--- src/rtl/serial_frame_deframer_if.sv ---
// Bit-stream input and word-level output bundle of the serial frame deframer.
interface serial_frame_deframer_if #(
  parameter int unsigned DATA_W = 8,
  parameter int unsigned CNT_W  = 8
);
  logic              bit_in;
  logic              bit_en;
  logic [DATA_W-1:0] data_out;
  logic              data_valid;
  logic              sync_lock;
  logic [CNT_W-1:0]  frame_cnt;

  modport master (
    output bit_in, bit_en,
    input  data_out, data_valid, sync_lock, frame_cnt
  );

  modport slave (
    input  bit_in, bit_en,
    output data_out, data_valid, sync_lock, frame_cnt
  );
endinterface

--- src/rtl/serial_frame_deframer.sv ---
// Hunts a sliding sync word in a qualified serial stream, then assembles the
// following DATA_W bits MSB-first into a word with a one-cycle valid pulse.
module serial_frame_deframer #(
  parameter int unsigned       SYNC_W    = 8,
  parameter logic [SYNC_W-1:0] SYNC_WORD = 8'hA5,
  parameter int unsigned       DATA_W    = 8,
  parameter int unsigned       CNT_W     = 8
) (
  input  logic                    clk,
  input  logic                    rst,
  serial_frame_deframer_if.slave  bus
);
  localparam int unsigned BCNT_W = $clog2(DATA_W + 1);
  localparam int unsigned FILL_W = $clog2(SYNC_W + 1);

  typedef enum logic {HUNT, DATA} state_t;

  state_t              state_q, state_d;
  logic [SYNC_W-1:0]   sync_sr_q, sync_sr_d;
  logic [FILL_W-1:0]   fill_q, fill_d;
  logic [BCNT_W-1:0]   bcnt_q, bcnt_d;
  logic [DATA_W-1:0]   data_sr_q, data_sr_d;
  logic [DATA_W-1:0]   data_out_q, data_out_d;
  logic                valid_q, valid_d;
  logic                lock_q, lock_d;
  logic [CNT_W-1:0]    cnt_q, cnt_d;

  logic [SYNC_W-1:0]   sync_next;
  logic [DATA_W-1:0]   data_next;

  // Shifted candidates; the cast drops the oldest bit.
  assign sync_next = SYNC_W'({sync_sr_q, bus.bit_in});
  assign data_next = DATA_W'({data_sr_q, bus.bit_in});

  always_ff @(posedge clk or posedge rst) begin
    if (rst) begin
      state_q    <= HUNT;
      sync_sr_q  <= '0;
      fill_q     <= '0;
      bcnt_q     <= '0;
      data_sr_q  <= '0;
      data_out_q <= '0;
      valid_q    <= 1'b0;
      lock_q     <= 1'b0;
      cnt_q      <= '0;
    end else begin
      state_q    <= state_d;
      sync_sr_q  <= sync_sr_d;
      fill_q     <= fill_d;
      bcnt_q     <= bcnt_d;
      data_sr_q  <= data_sr_d;
      data_out_q <= data_out_d;
      valid_q    <= valid_d;
      lock_q     <= lock_d;
      cnt_q      <= cnt_d;
    end
  end

  always_comb begin
    state_d    = state_q;
    sync_sr_d  = sync_sr_q;
    fill_d     = fill_q;
    bcnt_d     = bcnt_q;
    data_sr_d  = data_sr_q;
    data_out_d = data_out_q;
    valid_d    = 1'b0;
    lock_d     = lock_q;
    cnt_d      = cnt_q;

    if (bus.bit_en) begin
      unique case (state_q)
        HUNT: begin
          sync_sr_d = sync_next;
          if (fill_q < FILL_W'(SYNC_W)) fill_d = FILL_W'(fill_q + 1'b1);
          // A match needs a full window of fresh bits since entering HUNT.
          if ((fill_q >= FILL_W'(SYNC_W - 1)) && (sync_next == SYNC_WORD)) begin
            state_d = DATA;
            lock_d  = 1'b1;
            bcnt_d  = '0;
          end
        end
        DATA: begin
          data_sr_d = data_next;
          bcnt_d    = BCNT_W'(bcnt_q + 1'b1);
          if (bcnt_q == BCNT_W'(DATA_W - 1)) begin
            data_out_d = data_next;
            valid_d    = 1'b1;
            if (cnt_q != {CNT_W{1'b1}}) cnt_d = CNT_W'(cnt_q + 1'b1);
            state_d   = HUNT;
            lock_d    = 1'b0;
            sync_sr_d = '0;
            fill_d    = '0;
            bcnt_d    = '0;
          end
        end
        default: state_d = HUNT;
      endcase
    end
  end

  assign bus.data_out   = data_out_q;
  assign bus.data_valid = valid_q;
  assign bus.sync_lock  = lock_q;
  assign bus.frame_cnt  = cnt_q;
endmodule
--- src/flat_wrapper.sv ---
// flat-port wrapper written by rule: the top's interface ports become plain ports
module serial_frame_deframer_flat 
#(
  parameter int unsigned       SYNC_W    = 8,
  parameter logic [SYNC_W-1:0] SYNC_WORD = 8'hA5,
  parameter int unsigned       DATA_W    = 8,
  parameter int unsigned       CNT_W     = 8
)
  (clk, rst, bus_bit_in, bus_bit_en, bus_data_out, bus_data_valid, bus_sync_lock, bus_frame_cnt);
  serial_frame_deframer_if #(.DATA_W(DATA_W), .CNT_W(CNT_W)) bus_i ();
  input  logic clk;
  input  logic rst;
  input wire logic [$bits(bus_i.bit_in)-1:0] bus_bit_in;
  input wire logic [$bits(bus_i.bit_en)-1:0] bus_bit_en;
  output wire logic [$bits(bus_i.data_out)-1:0] bus_data_out;
  output wire logic [$bits(bus_i.data_valid)-1:0] bus_data_valid;
  output wire logic [$bits(bus_i.sync_lock)-1:0] bus_sync_lock;
  output wire logic [$bits(bus_i.frame_cnt)-1:0] bus_frame_cnt;
  assign bus_i.bit_in = bus_bit_in;
  assign bus_i.bit_en = bus_bit_en;
  assign bus_data_out = bus_i.data_out;
  assign bus_data_valid = bus_i.data_valid;
  assign bus_sync_lock = bus_i.sync_lock;
  assign bus_frame_cnt = bus_i.frame_cnt;
  serial_frame_deframer #(.SYNC_W(SYNC_W), .SYNC_WORD(SYNC_WORD), .DATA_W(DATA_W), .CNT_W(CNT_W)) u_core (.clk(clk), .rst(rst), .bus(bus_i));
endmodule
--- config.mk ---
export PLATFORM = asap7
export DESIGN_NAME = serial_frame_deframer_flat
export DESIGN_NICKNAME = d
export VERILOG_FILES = /design/src/rtl/serial_frame_deframer_if.sv /design/src/rtl/serial_frame_deframer.sv /design/src/flat_wrapper.sv
export SDC_FILE = /design/constraint.sdc
export NUM_CORES = 1
export LEC_CHECK = 0
export ABC_AREA = 1
export BUFFER_PORTS_ARGS = -buffer_cell BUFx2_ASAP7_75t_R
export CORE_MARGIN = 0.75
export CORE_UTILIZATION = 63
export CORNER = TC
export DETAILED_ROUTE_END_ITERATION = 7
export PLACE_DENSITY = 0.9
export SYNTH_ARGS = -nofsm -noshare
export SYNTH_HDL_FRONTEND = slang
export SYNTH_SLANG_ARGS = --single-unit
--- constraint.sdc ---
# times in ps, capacitances in fF
create_clock -name clk -period 730 [get_ports clk]
set_input_delay 36.5 -clock clk [delete_from_list [all_inputs] [get_ports clk]]
set_output_delay 36.5 -clock clk [all_outputs]
set_load 1 [all_outputs]
# [Word level (Yosys, flattened, before mapping)]
# Index checks and enable logic that the tools add are counted.
[classes] reduce_logical=8 n_mux=17 add_sub_neg=3 shifts=0 n_lt_le_gt_ge=2 n_mul=0 n_bitwise=1 div=0 n_eq_ne=6
[op_table] op="$mux W4" count=4
[op_table] op="$pmux W4 S2" count=2
[op_table] op="$pmux W7 S2" count=1
[op_table] op="$reduce_and A3 Y1" count=3
[op_table] op="$add A4 B1 Y4 const B" count=2
[op_table] op="$add A8 B1 Y8 const B" count=1
[op_table] op="$eq A8 B8 Y1 const B" count=1
[op_table] op="$ne A8 B8 Y1 const B" count=1
[op_table] op="$mux W1" count=7
[op_table] op="$mux W7" count=1
[op_table] op="$reduce_and A2 Y1" count=3
[op_table] op="$eq A4 B3 Y1 const B" count=1
[op_table] op="$ge A4 B3 Y1 const B" count=1
[op_table] op="$lt A4 B4 Y1 const B" count=1
[op_table] op="$ne A2 B1 Y1 const B" count=2
[op_table] op="$pmux W1 S2" count=2
[op_table] op="$reduce_and A4 Y1" count=1
[op_table] op="$ne A2 B2 Y1 const B" count=1
[op_table] op="$logic_and A1 B1 Y1" count=1
[op_table] op="$not A1 Y1" count=1
[totals] word_cells=46 output_inout_bits=18 mem_bits_rw=0 romBits=0 n_memories=0 inputBits=4 regBits=41 latchBits=0

# [Logic depth before layout (Yosys ltp)]
# Gate-level depths: netlist (run 1).
[depth] ltp_word=4 depth_mapped=8 ltp_nobuf=8

# [Least setup slack after synthesis (run 1)]
# OpenSTA, ideal clock, no wires.
[synth_path] kind="flip-flop to flip-flop" startpoint="register u_core.bcnt_q[0]" endpoint="register u_core.cnt_q[0], in the netlist u_core.bus.frame_cnt[0]" n_path_buf=0 path_stages_with_launch=6 t_required_ps=703.4 slack_ps=469.2 arrival_ps=234.2 period_less_slack_ps=260.8 path_cell_list="DFFASRHQNx1 > NOR2x1 > NAND3x1 > NOR2x2 > NAND2x2 > XOR2x1"
[synth_between] elab_chain_len=2
[synth_lines] element="start: declaration" line="serial_frame_deframer.sv:21" rtl="logic [BCNT_W-1:0] bcnt_q, bcnt_d;"
[synth_lines] element="start signal: assignment" line="serial_frame_deframer.sv:50" rtl="bcnt_q <= bcnt_d;"
[synth_lines] element="$eq A4 B3 Y1" line="serial_frame_deframer.sv:85" rtl="if (bcnt_q == BCNT_W'(DATA_W - 1)) begin"
[synth_lines] element="$reduce_and A4 Y1 (no line)"
[synth_lines] element="end signal: assignment" line="serial_frame_deframer.sv:55" rtl="cnt_q <= cnt_d;"
[synth_lines] element="end: declaration" line="serial_frame_deframer.sv:26" rtl="logic [CNT_W-1:0] cnt_q, cnt_d;"
# No other way between the ends.
# A chain may end at the register's enable or synchronous reset.

# [Final worst setup path (run 1)]
[layout_path] startpoint="register u_core.state_q" endpoint="register u_core.fill_q[1]"
[layout_between] elab_chain_len=3 elab_cells_between_ends=5 classes_between="eq/ne (2); mux (1); bitwise (1); reduce/logical (1)"
[layout_lines] element="start: declaration" line="serial_frame_deframer.sv:18" rtl="state_t state_q, state_d;"
[layout_lines] element="start signal: assignment" line="serial_frame_deframer.sv:47" rtl="state_q <= state_d;"
[layout_lines] element="$not A1 Y1" line="serial_frame_deframer.sv:71" rtl="unique case (state_q)"
[layout_lines] element="$ne A2 B1 Y1 (no line)"
[layout_lines] element="$reduce_and A3 Y1 (no line)"
[layout_lines] element="end signal: assignment" line="serial_frame_deframer.sv:49" rtl="fill_q <= fill_d;"
[layout_lines] element="end: declaration" line="serial_frame_deframer.sv:20" rtl="logic [FILL_W-1:0] fill_q, fill_d;"
# Several ways; a longest one is shown, not always the timed one.

==> impl_metrics.yaml, run 1 <==
timing:
  fin_skew_ps: 5.69
  worst_pin_slew_ps: 118
  rsz0062_at_grt: "no"
  fmax_mhz: 3130
  setup_viol: 0
  timing.hold.ws_ps: 17.0
  max-slew-margin-rel_pct: 63.2
  fin_setup_tns_ps: 0
  finalMaxSlewViolations: 0
  period_share_pct: 43.7
  finalHoldViolations: 0
  min_period_ps: 319
drt:
  drc_errors: 0
  ant_nets: 0
  drtPass1Iterations: 4
  wl_per_cell_um: 1.32
  routed_wl_um: 411
  initialDrtViolationCount: 24
  avgViaCountPerCell: 5.72
  vias: 1784
synthesis:
  ys_seq_elements: 41
  synthTopCellsByArea: "DFFASRHQNx1 51%, NOR2x1 6.8%, OAI21x1 6.5%"
  yosysWarningCount: 1
  synth_top_area_share_pct: 50.7
  yosysSeqAreaShare_pct: 50.7
  async_flop_share_pct: 100
  yosysTopAreaCell: "DFFASRHQNx1"
  syn_avg_cell_area_um2: 0.156
  synth_flop_cell: "DFFASRHQNx1"
  netlist_area_um2: 30.7
  syn_inst: 196
  ys_types: 25
worst_setup_path:
  arrival_ps: 356
  critical_path_class: "register to register"
  endpoint_kind: "register"
  crit_path_start_kind: "register"
  required_ps: 767
  reg2reg_depth: 7
  cp_max_fo: 22
clocking:
  clkTransAtPathRegs_ps: 36
  cts_root_buffer: "BUFx2"
  cts_made_buffers: 5
  clock_latency_ps: 53
  cts_num_sinks: 41
  h-tree-depth: 2
  cts_setup_buffers: 0
  cts_max_path_buffers: 2
  ctsResizeCount: 0
  cts_tree: "done"
grt:
  grt_pass1_wl_um: 747
  overflow: 0
  grt_usage_pct: 8.53
  grt_pass1_vias: 1709
  grt_max_degree: 42
pwr:
  ir_drop_mv: 1.47
  power_frac_clock_pct: 13.0
  power_frac_seq_pct: 46.6
  total_leakage_power_nw: 21.8
  power_density_nw_per_um2: 7350
  p_sw_mw: 0.105
  intPower_mw: 0.154
  p_sw_share_pct: 40.4
  p_comb_share_pct: 40.4
die:
  die_y_um: 8.48
  die-area_um2: 71.8
  num_rows: 25
  start_util_pct: 65.2
  core_area_um2: 47.0
  die_x_um: 8.48
  io_pins: 22
job:
  maxCapViolations: 0
placement:
  postPlaceCellArea_um2: 34.6
  gp_congestion: 0.568
  io_buffers: 21
  hpwl_um: 330
layout:
  nNetsFinal: 266
  drive_gt1_share_pct: 21.0
  num_antenna_cells: 0
  final_area_um2: 35.3
  syn2layout_area_growth_pct: 15.0
  fin_util_pct: 75.0
min_path:
  min-delay-path-class: "input pin to async pin"
outcome:
  outcome: "completed"
## synth_stat cells (2+ instances only)
cell type and n:
AND2x2 7, AO21x1 12, AO21x2 6, AOI21x1 13
BUFx12f 3, DFFASRHQNx1 41, INVx1 30, NAND2x1 15
NAND2x2 2, NOR2x1 24, OAI21x1 17, OAI22x1 7
OR3x1 3, XOR2x2 5
## metal layers
| metal | vias to the layer above | track usage [%] | wire (um) |
|---|---|---|---|
| M7 | - | 0 | 0 |
| M6 | 0 | 0 | 0 |
| M5 | 0 | 2.94 | 12 |
| M4 | 19 | 2.98 | 30 |
| M3 | 78 | 17.5 | 219 |
| M2 | 982 | 18.5 | 148 |
| M1 | 705 | - | - |
## through the flow
| step | setup WS [ps] | total power, mW | cells |
|---|---|---|---|
| after global routing | 397 | 0.271 | 312 |
| after floorplan | 469 | 0.214 | 236 |
| after detailed placement | 416 | 0.228 | 304 |
| final | 411 | 0.259 | 312 |
| after CTS | 412 | 0.261 | 311 |
| after global placement | 423 | 0.226 | 304 |
## what timing repair did
action,in CTS,in global routing
hold endpoints to repair,0,3
hold buffers,0,1
endpoints found under the setup margin,0,0
## cell type report
cell class	instances	area (um^2)
Sequential cell	41	15.5
Multi-Input combinational cell	117	12.5
Fill cell	255	11.8
Tie cell	41	1.79
Timing Repair Buffer	23	1.69
Inverter	33	1.69
Tap cell	50	1.46
Clock buffer	6	0.569
Clock inverter	1	0.0729
## state kept, by name (all words and copies together), names as in the netlist
register,cells
u_core.bus.frame_cnt,8
u_core.sync_sr_q,7
u_core.bus.data_valid,1
u_core.data_sr_q,7
u_core.fill_q,4
u_core.bus.sync_lock,1
u_core.state_q,1
u_core.bus.data_out,8
u_core.bcnt_q,4
## placed cells by master, fill, tap and decap left out, drive strengths merged
cell	instances
AND2	7
AND3	1
AO21	18
AOI21	13
BUF	29
DFFASRHQN	41
INV	34
NAND2	17
NAND3	1
NOR2	25
NOR3	1
OAI21	17
OAI22	7
OR3	3
TIEHI	41
XNOR2	1
XOR2	6
## kinds of logic (layout without fill, tap and decap cells)
kind of cell	Yosys count	in the layout	synth area share [%]
xor+xnor	7	7	3.71
flops	41	41	50.7
buf+inv	37	63	8.56
simple gates	55	55	16.7
other cells	1	41	0.143
compound gates	55	55	20.2
## final timing paths
| kind | startpoint | to | slack (ps) |
|---|---|---|---|
| min in group clk | bus_bit_en | u_core.state_q | 17 |
| worst min register to register | u_core.bcnt_q[2] | u_core.bcnt_q[2] | 54 |
| max in group asynchronous | rst | u_core.bus.frame_cnt[1] | 678 |
| worst max register to register | u_core.state_q | u_core.fill_q[1] | 411 |
| worst min-delay path | rst | u_core.sync_sr_q[6] | 17 |
| worst max-delay path | u_core.state_q | u_core.fill_q[1] | 411 |
## power by group through the flow
stage | Sequential (mW) | Clock, mW | Combinational [mW]
after floorplan | 0.117 | 0 | 0.0968
after detailed placement | 0.123 | 0 | 0.105
final | 0.121 | 0.0336 | 0.105
after CTS | 0.121 | 0.0342 | 0.105
after global routing | 0.123 | 0.0364 | 0.112
after global placement | 0.123 | 0 | 0.104
## worst max-delay path, cell delays in order (launching register included)
cell	delay, ps
DFFASRHQNx1	110
INVx11	23
NAND2x2	25
NOR2x2	41
INVx6	32
NAND2x1	34
NOR2x1	18
NOR2x1	11
(Power assumes the default switching activity.)
==> run 2: changes to the inputs <==
- ABC_AREA: 1 -> 0
- CORE_UTILIZATION: 63 -> 58
- PLACE_DENSITY: 0.9 -> 0.84
- clock period: 730 -> 320 ps (I/O delays scaled with it)
==> run 2 against run 1 <==
The flow now finishes with violations (hold timing). Utilization fell by 3.0 points. Via count is 3.2% higher. Fmax grew 9.2%. First-iteration DRC count is 120% higher. Synthesized cell count shrank 7.1%. Non-clock buffer count rose by 6. Clock-buffer cell count increased by 1. Clock skew is 0.88 ps lower. Die area grew 0.33%.
==> impl_metrics.yaml, run 2 <==
worst_setup_path:
  critical_path.cell_chain: "OR3x1 -> OR4x2 -> INVx2 -> BUFx3 -> OA21x2"
  slowest_stage: "DFFASRHQNx1"
  arrival_ps: 329
  crit_buf_inv: 2
  critical_path_class: "register to register"
  cp_max_fo: 17
  startpoint: "u_core.bcnt_q[1]"
  crit_family: "simple AND/OR/NAND/NOR gates"
  required_ps: 356
  cpPeakStageDelay_ps: 77
  crit-reg2reg-launch: "u_core.bcnt_q[1]"
  crit_path_start_kind: "register"
  endpoint_kind: "register"
layout:
  nNetsFinal: 256
  syn2layout_area_growth_pct: 19.4
  num_antenna_cells: 0
  instances_no_fill: 303
  drive_gt1_share_pct: 25.7
  final_cell_mix: "41 x DFFASRHQNx1, 41 x TIEHIx1, 36 x INVx1, 29 x BUFx2, 14 x OA21x2"
synthesis:
  ys_seq_elements: 41
  syn_avg_cell_area_um2: 0.156
  synth_most_common_cell: "DFFASRHQNx1"
  yosysSeqAreaShare_pct: 54.8
  ys_types: 25
  yosysWarningCount: 1
  syn_inst: 182
  synth_top_area_share_pct: 54.8
  synthTopCellsByArea: "DFFASRHQNx1 55%, INVx1 5.6%, OA21x2 5.0%"
  synth_common_cells: "41 x DFFASRHQNx1, 36 x INVx1, 14 x OA21x2, 12 x NAND2x1, 9 x AND3x1"
  yosysTopAreaCell: "DFFASRHQNx1"
  synth_flop_cell: "DFFASRHQNx1"
  netlist_area_um2: 28.3
  async_flop_share_pct: 100
timing:
  timing.hold.ws_ps: -2.44
  fin_skew_ps: 4.81
  fmax_mhz: 3420
  max-slew-margin-rel_pct: 62.5
  finalMaxSlewViolations: 0
  min_period_ps: 292
  fin_setup_tns_ps: 0
  rsz0062_at_grt: "no"
  period_share_pct: 91.3
  setup_viol: 0
  worst_pin_slew_ps: 120
  finalHoldViolations: 3
clocking:
  cts_setup_buffers: 0
  cts_max_path_buffers: 2
  clock_latency_ps: 53
  cts_root_buffer: "BUFx2"
  cts_tree: "done"
  cts_num_sinks: 41
  cts_made_buffers: 5
  h-tree-depth: 2
  clkTransAtPathRegs_ps: 35
placement:
  io_buffers: 21
  hpwl_um: 323
  gp_congestion: 0.536
  placed_cells: 293
grt:
  grt_pass1_wl_um: 754
  grt_usage_pct: 8.45
  overflow: 0
  grt_pass1_vias: 1711
  grt_max_degree: 42
drt:
  vias: 1841
  wl_per_cell_um: 1.41
  routed_wl_um: 427
  wl_m4_um: 43
  drc_errors: 0
  drtPass1Iterations: 3
  initialDrtViolationCount: 52
  drt-m2-wl_um: 150
  avgViaCountPerCell: 6.08
  m3WireLength_um: 222
  ant_nets: 0
outcome:
  violations: "hold timing"
  outcome: "complete, but fails checks"
pwr:
  power_density_nw_per_um2: 8730
  ir_drop_mv: 2.34
  total_leakage_power_nw: 21.5
die:
  die_x_um: 8.49
  core_area_um2: 47.0
  die-area_um2: 72.1
  num_rows: 25
  start_util_pct: 60.3
  io_pins: 22
  die_y_um: 8.49
min_path:
  min-delay-path-class: "input pin to async pin"
job:
  maxCapViolations: 0
-- run 2: power by group --
part	internal, mW	switching (mW)
sequential	0.139	0.0170
clock	0.0307	0.0463
combinational	0.0299	0.0323
-- run 2: stage by stage --
step / area [um^2] / power [mW] / util [%] / hold WS, ps / setup slack [ps]
6_report: 33.9 / 0.296 / 72.0 / -2.44 / 27.9
2_1_floorplan: 30.1 / 0.211 / - / 26.7 / 37.6
3_3_place_gp: 33.0 / 0.221 / 70.2 / 47.1 / 42.7
4_1_cts: 33.9 / 0.297 / 72.0 / 0.0214 / 29.9
5_1_grt: 33.9 / 0.308 / 72.0 / 0.241 / 17.8
3_5_place_dp: 33.0 / 0.222 / 70.2 / 47.5 / 38.8
-- run 2: worst register-to-register path, delay by kind of cell (launching register included) --
family,cells,stage delay [ps]
buffers and inverters,2,55
and+or+nand+nor,2,111
DFF,1,77
AOI/OAI and AO/OA,1,33
-- run 2: layer usage --
metal / part of all wire, % / global-route usage [%] / vias up
M3: 52 / 16.9 / 99
M1: - / - / 703
M6: 0 / 0 / 0
M7: 0 / 0 / -
M5: 2.3 / 2.63 / 0
M4: 10 / 2.68 / 12
M2: 35 / 19.3 / 1027
-- run 2: cell type report --
type,instances,area (um^2)
repair buffers,29,2.20
clock buffers,7,0.612
fillers,242,13.2
multi-input cells,97,10.5
well taps,50,1.46
flip-flops and latches,41,15.5
tie cells,41,1.79
clock inverters,1,0.0729
inverters,37,1.63
-- run 2: kinds of logic after synthesis --
kind of cell	Yosys count	synth area share [%]
compound gates	46	19.3
xor+xnor	5	2.83
buf+inv	43	7.82
flops	41	54.8
other cells	1	0.154
simple gates	46	15.0
-- run 2: final timing paths --
kind | endpoint | slack [ps] | cells past startpoint
setup / recovery | u_core.bus.data_out[5] | 28 | 5
max in group asynchronous | u_core.sync_sr_q[4] | 288 | 3
setup reg to reg | u_core.bus.data_out[5] | 28 | 5
hold reg to reg | u_core.data_sr_q[6] | 58 | 1
hold / removal | u_core.bus.data_out[4] | -2 | 3
min in group clk | u_core.sync_sr_q[0] | 8 | 4
-- run 2: repair_timing --
item,4_1_cts,5_1_grt
hold endpoints to repair,2,0
hold buffers,2,0
gates resized for setup,0,0
==> run 3: changes to the inputs <==
- CORE_UTILIZATION: 58 -> 53
- PLACE_DENSITY: 0.84 -> 0.81
- clock period: 320 -> 240 ps (I/O delays scaled with it)
==> run 3 against run 2 <==
The run ends with setup timing unresolved. Via count grew 3.1%. Worst hold slack better by 6.2 ps. Power up 35%. Design area grew 4.7%. Sequential share of layout area decreased by 2.1 points. Register-to-register slack lost 34 ps. Largest cell class unchanged.
==> impl_metrics.yaml, run 3 (synthesis results as in run 2) <==
outcome:
  outcome: "complete, but fails checks"
  violations: "setup timing"
pwr:
  intPower_mw: 0.259
  power_frac_seq_pct: 51.8
  ir_drop_mv: 3.23
  power_density_nw_per_um2: 11200
  p_sw_mw: 0.139
  p_comb_share_pct: 23.3
  power_frac_clock_pct: 24.9
  total_leakage_power_nw: 24.4
  p_sw_share_pct: 34.8
placement:
  preCtsSetupSlack_ps: -5.28
  hpwl_um: 334
  io_buffers: 21
  postPlaceCellArea_um2: 34.3
  gp_congestion: 0.552
clocking:
  clock_latency_ps: 56
  cts_num_sinks: 41
  clkTransAtPathRegs_ps: 43
  cts_root_buffer: "BUFx2"
  h-tree-depth: 2
  cts_max_path_buffers: 2
  cts_made_buffers: 5
  cts_tree: "done"
grt:
  overflow: 0
  grt_usage_pct: 7.98
  grt_pass1_vias: 1811
  grt_max_degree: 42
  grt_pass1_wl_um: 788
die:
  num_rows: 26
  die_y_um: 8.81
  io_pins: 22
  die_x_um: 8.81
  start_util_pct: 55.4
  core_area_um2: 51.2
  die-area_um2: 77.7
layout:
  final_cell_mix: "41 x DFFASRHQNx1, 41 x TIEHIx1, 36 x INVx1, 29 x BUFx2, 19 x BUFx3"
  final_area_um2: 35.4
  drive_gt1_share_pct: 30.9
  nNetsFinal: 272
  num_antenna_cells: 0
  syn2layout_area_growth_pct: 25.0
worst_setup_path:
  startpoint: "u_core.bcnt_q[2]"
  critical_path_class: "register to register"
  cp_max_fo: 8
  crit_family: "simple AND/OR/NAND/NOR gates"
  endpoint_kind: "register"
  crit_buf_inv: 0
  r2r_setup_slack_ps: -6
  crit-reg2reg-launch: "u_core.bcnt_q[2]"
  r2r_end: "u_core.bus.frame_cnt[3]"
  crit_path_start_kind: "register"
  cpPeakStageDelay_ps: 67
  reg2reg_depth: 4
  arrival_ps: 287
  required_ps: 281
  slowest_stage: "DFFASRHQNx1"
  critical_path.cell_chain: "OR3x1 -> OR4x2 -> OR4x1 -> XNOR2x2"
timing:
  max-slew-margin-rel_pct: 61.6
  finalMaxSlewViolations: 0
  fin_setup_tns_ps: -25.7
  finalHoldViolations: 0
  fmax_mhz: 4070
  finalWorstSetupSlack_ps: -5.92
  min_period_ps: 246
  period_share_pct: 102
  worst_pin_slew_ps: 123
  fin_skew_ps: 6.84
  setup_viol: 13
  rsz0062_at_grt: "yes"
drt:
  drtPass1Iterations: 2
  drc_errors: 0
  wl_per_cell_um: 1.39
  avgViaCountPerCell: 5.91
  ant_nets: 0
  routed_wl_um: 447
  initialDrtViolationCount: 26
  vias: 1898
job:
  maxCapViolations: 0
min_path:
  min-delay-path-class: "input pin to async pin"
run 3: tightest hold or removal path: stages:
cell and delay [ps]:
BUFx2 15, BUFx2 17, INVx1 7, BUFx3 52
run 3: how the worst max path moves through the flow:
stage                                          to  cells past startpoint
after global routing             u_core.fill_q[2]                      5
after floorplan           u_core.bus.frame_cnt[7]                      5
after CTS                 u_core.bus.frame_cnt[3]                      4
final                     u_core.bus.frame_cnt[3]                      4
after detailed placement  u_core.bus.frame_cnt[3]                      4
after global placement    u_core.bus.frame_cnt[3]                      4
run 3: power by group through the flow:
stage | logic [mW] | registers [mW] | clock network [mW]
floorplan | 0.0706 | 0.212 | 0
global placement | 0.0892 | 0.211 | 0
detailed placement | 0.0903 | 0.212 | 0
CTS | 0.0926 | 0.206 | 0.101
global route | 0.0984 | 0.208 | 0.107
finish | 0.0927 | 0.206 | 0.0991
run 3: layer usage:
layer  wire, um  part of all wire [%]  up-vias  GRT usage (%)
M7            0                     0        -              0
M6            0                     0        0              0
M5           11                   2.5        0           2.68
M4           34                   7.6       16           2.82
M3          231                    52       81           16.4
M2          170                    38     1066           17.1
M1            -                     -      735              -
run 3: metrics by stage:
step | hold WS [ps] | power [mW] | util (%) | instances
2_1_floorplan | 22.7 | 0.282 | - | 222
3_3_place_gp | 43.2 | 0.301 | 67.1 | 308
3_5_place_dp | 42.9 | 0.302 | 67.1 | 308
4_1_cts | 2.15 | 0.400 | 69.3 | 321
5_1_grt | 2.12 | 0.413 | 69.3 | 321
6_report | 3.80 | 0.398 | 69.3 | 321
run 3: timing repair:
item / CTS / global route
pin swaps: 3 / 4
setup buffers: 1 / 0
endpoints found under the setup margin: 17 / 18
hold buffers: 3 / 0
resized for setup: 3 / 0
endpoints found under the hold margin: 44 / 0
cloned: 1 / 0
run 3: cell type report:
cell class,instances,area [um^2]
clock buffers,5,0.365
clock inverters,3,0.262
fillers,265,15.7
inverters,37,1.63
multi-input cells,97,10.7
flip-flops and latches,41,15.5
well taps,52,1.52
tie cells,41,1.79
repair buffers,45,3.67
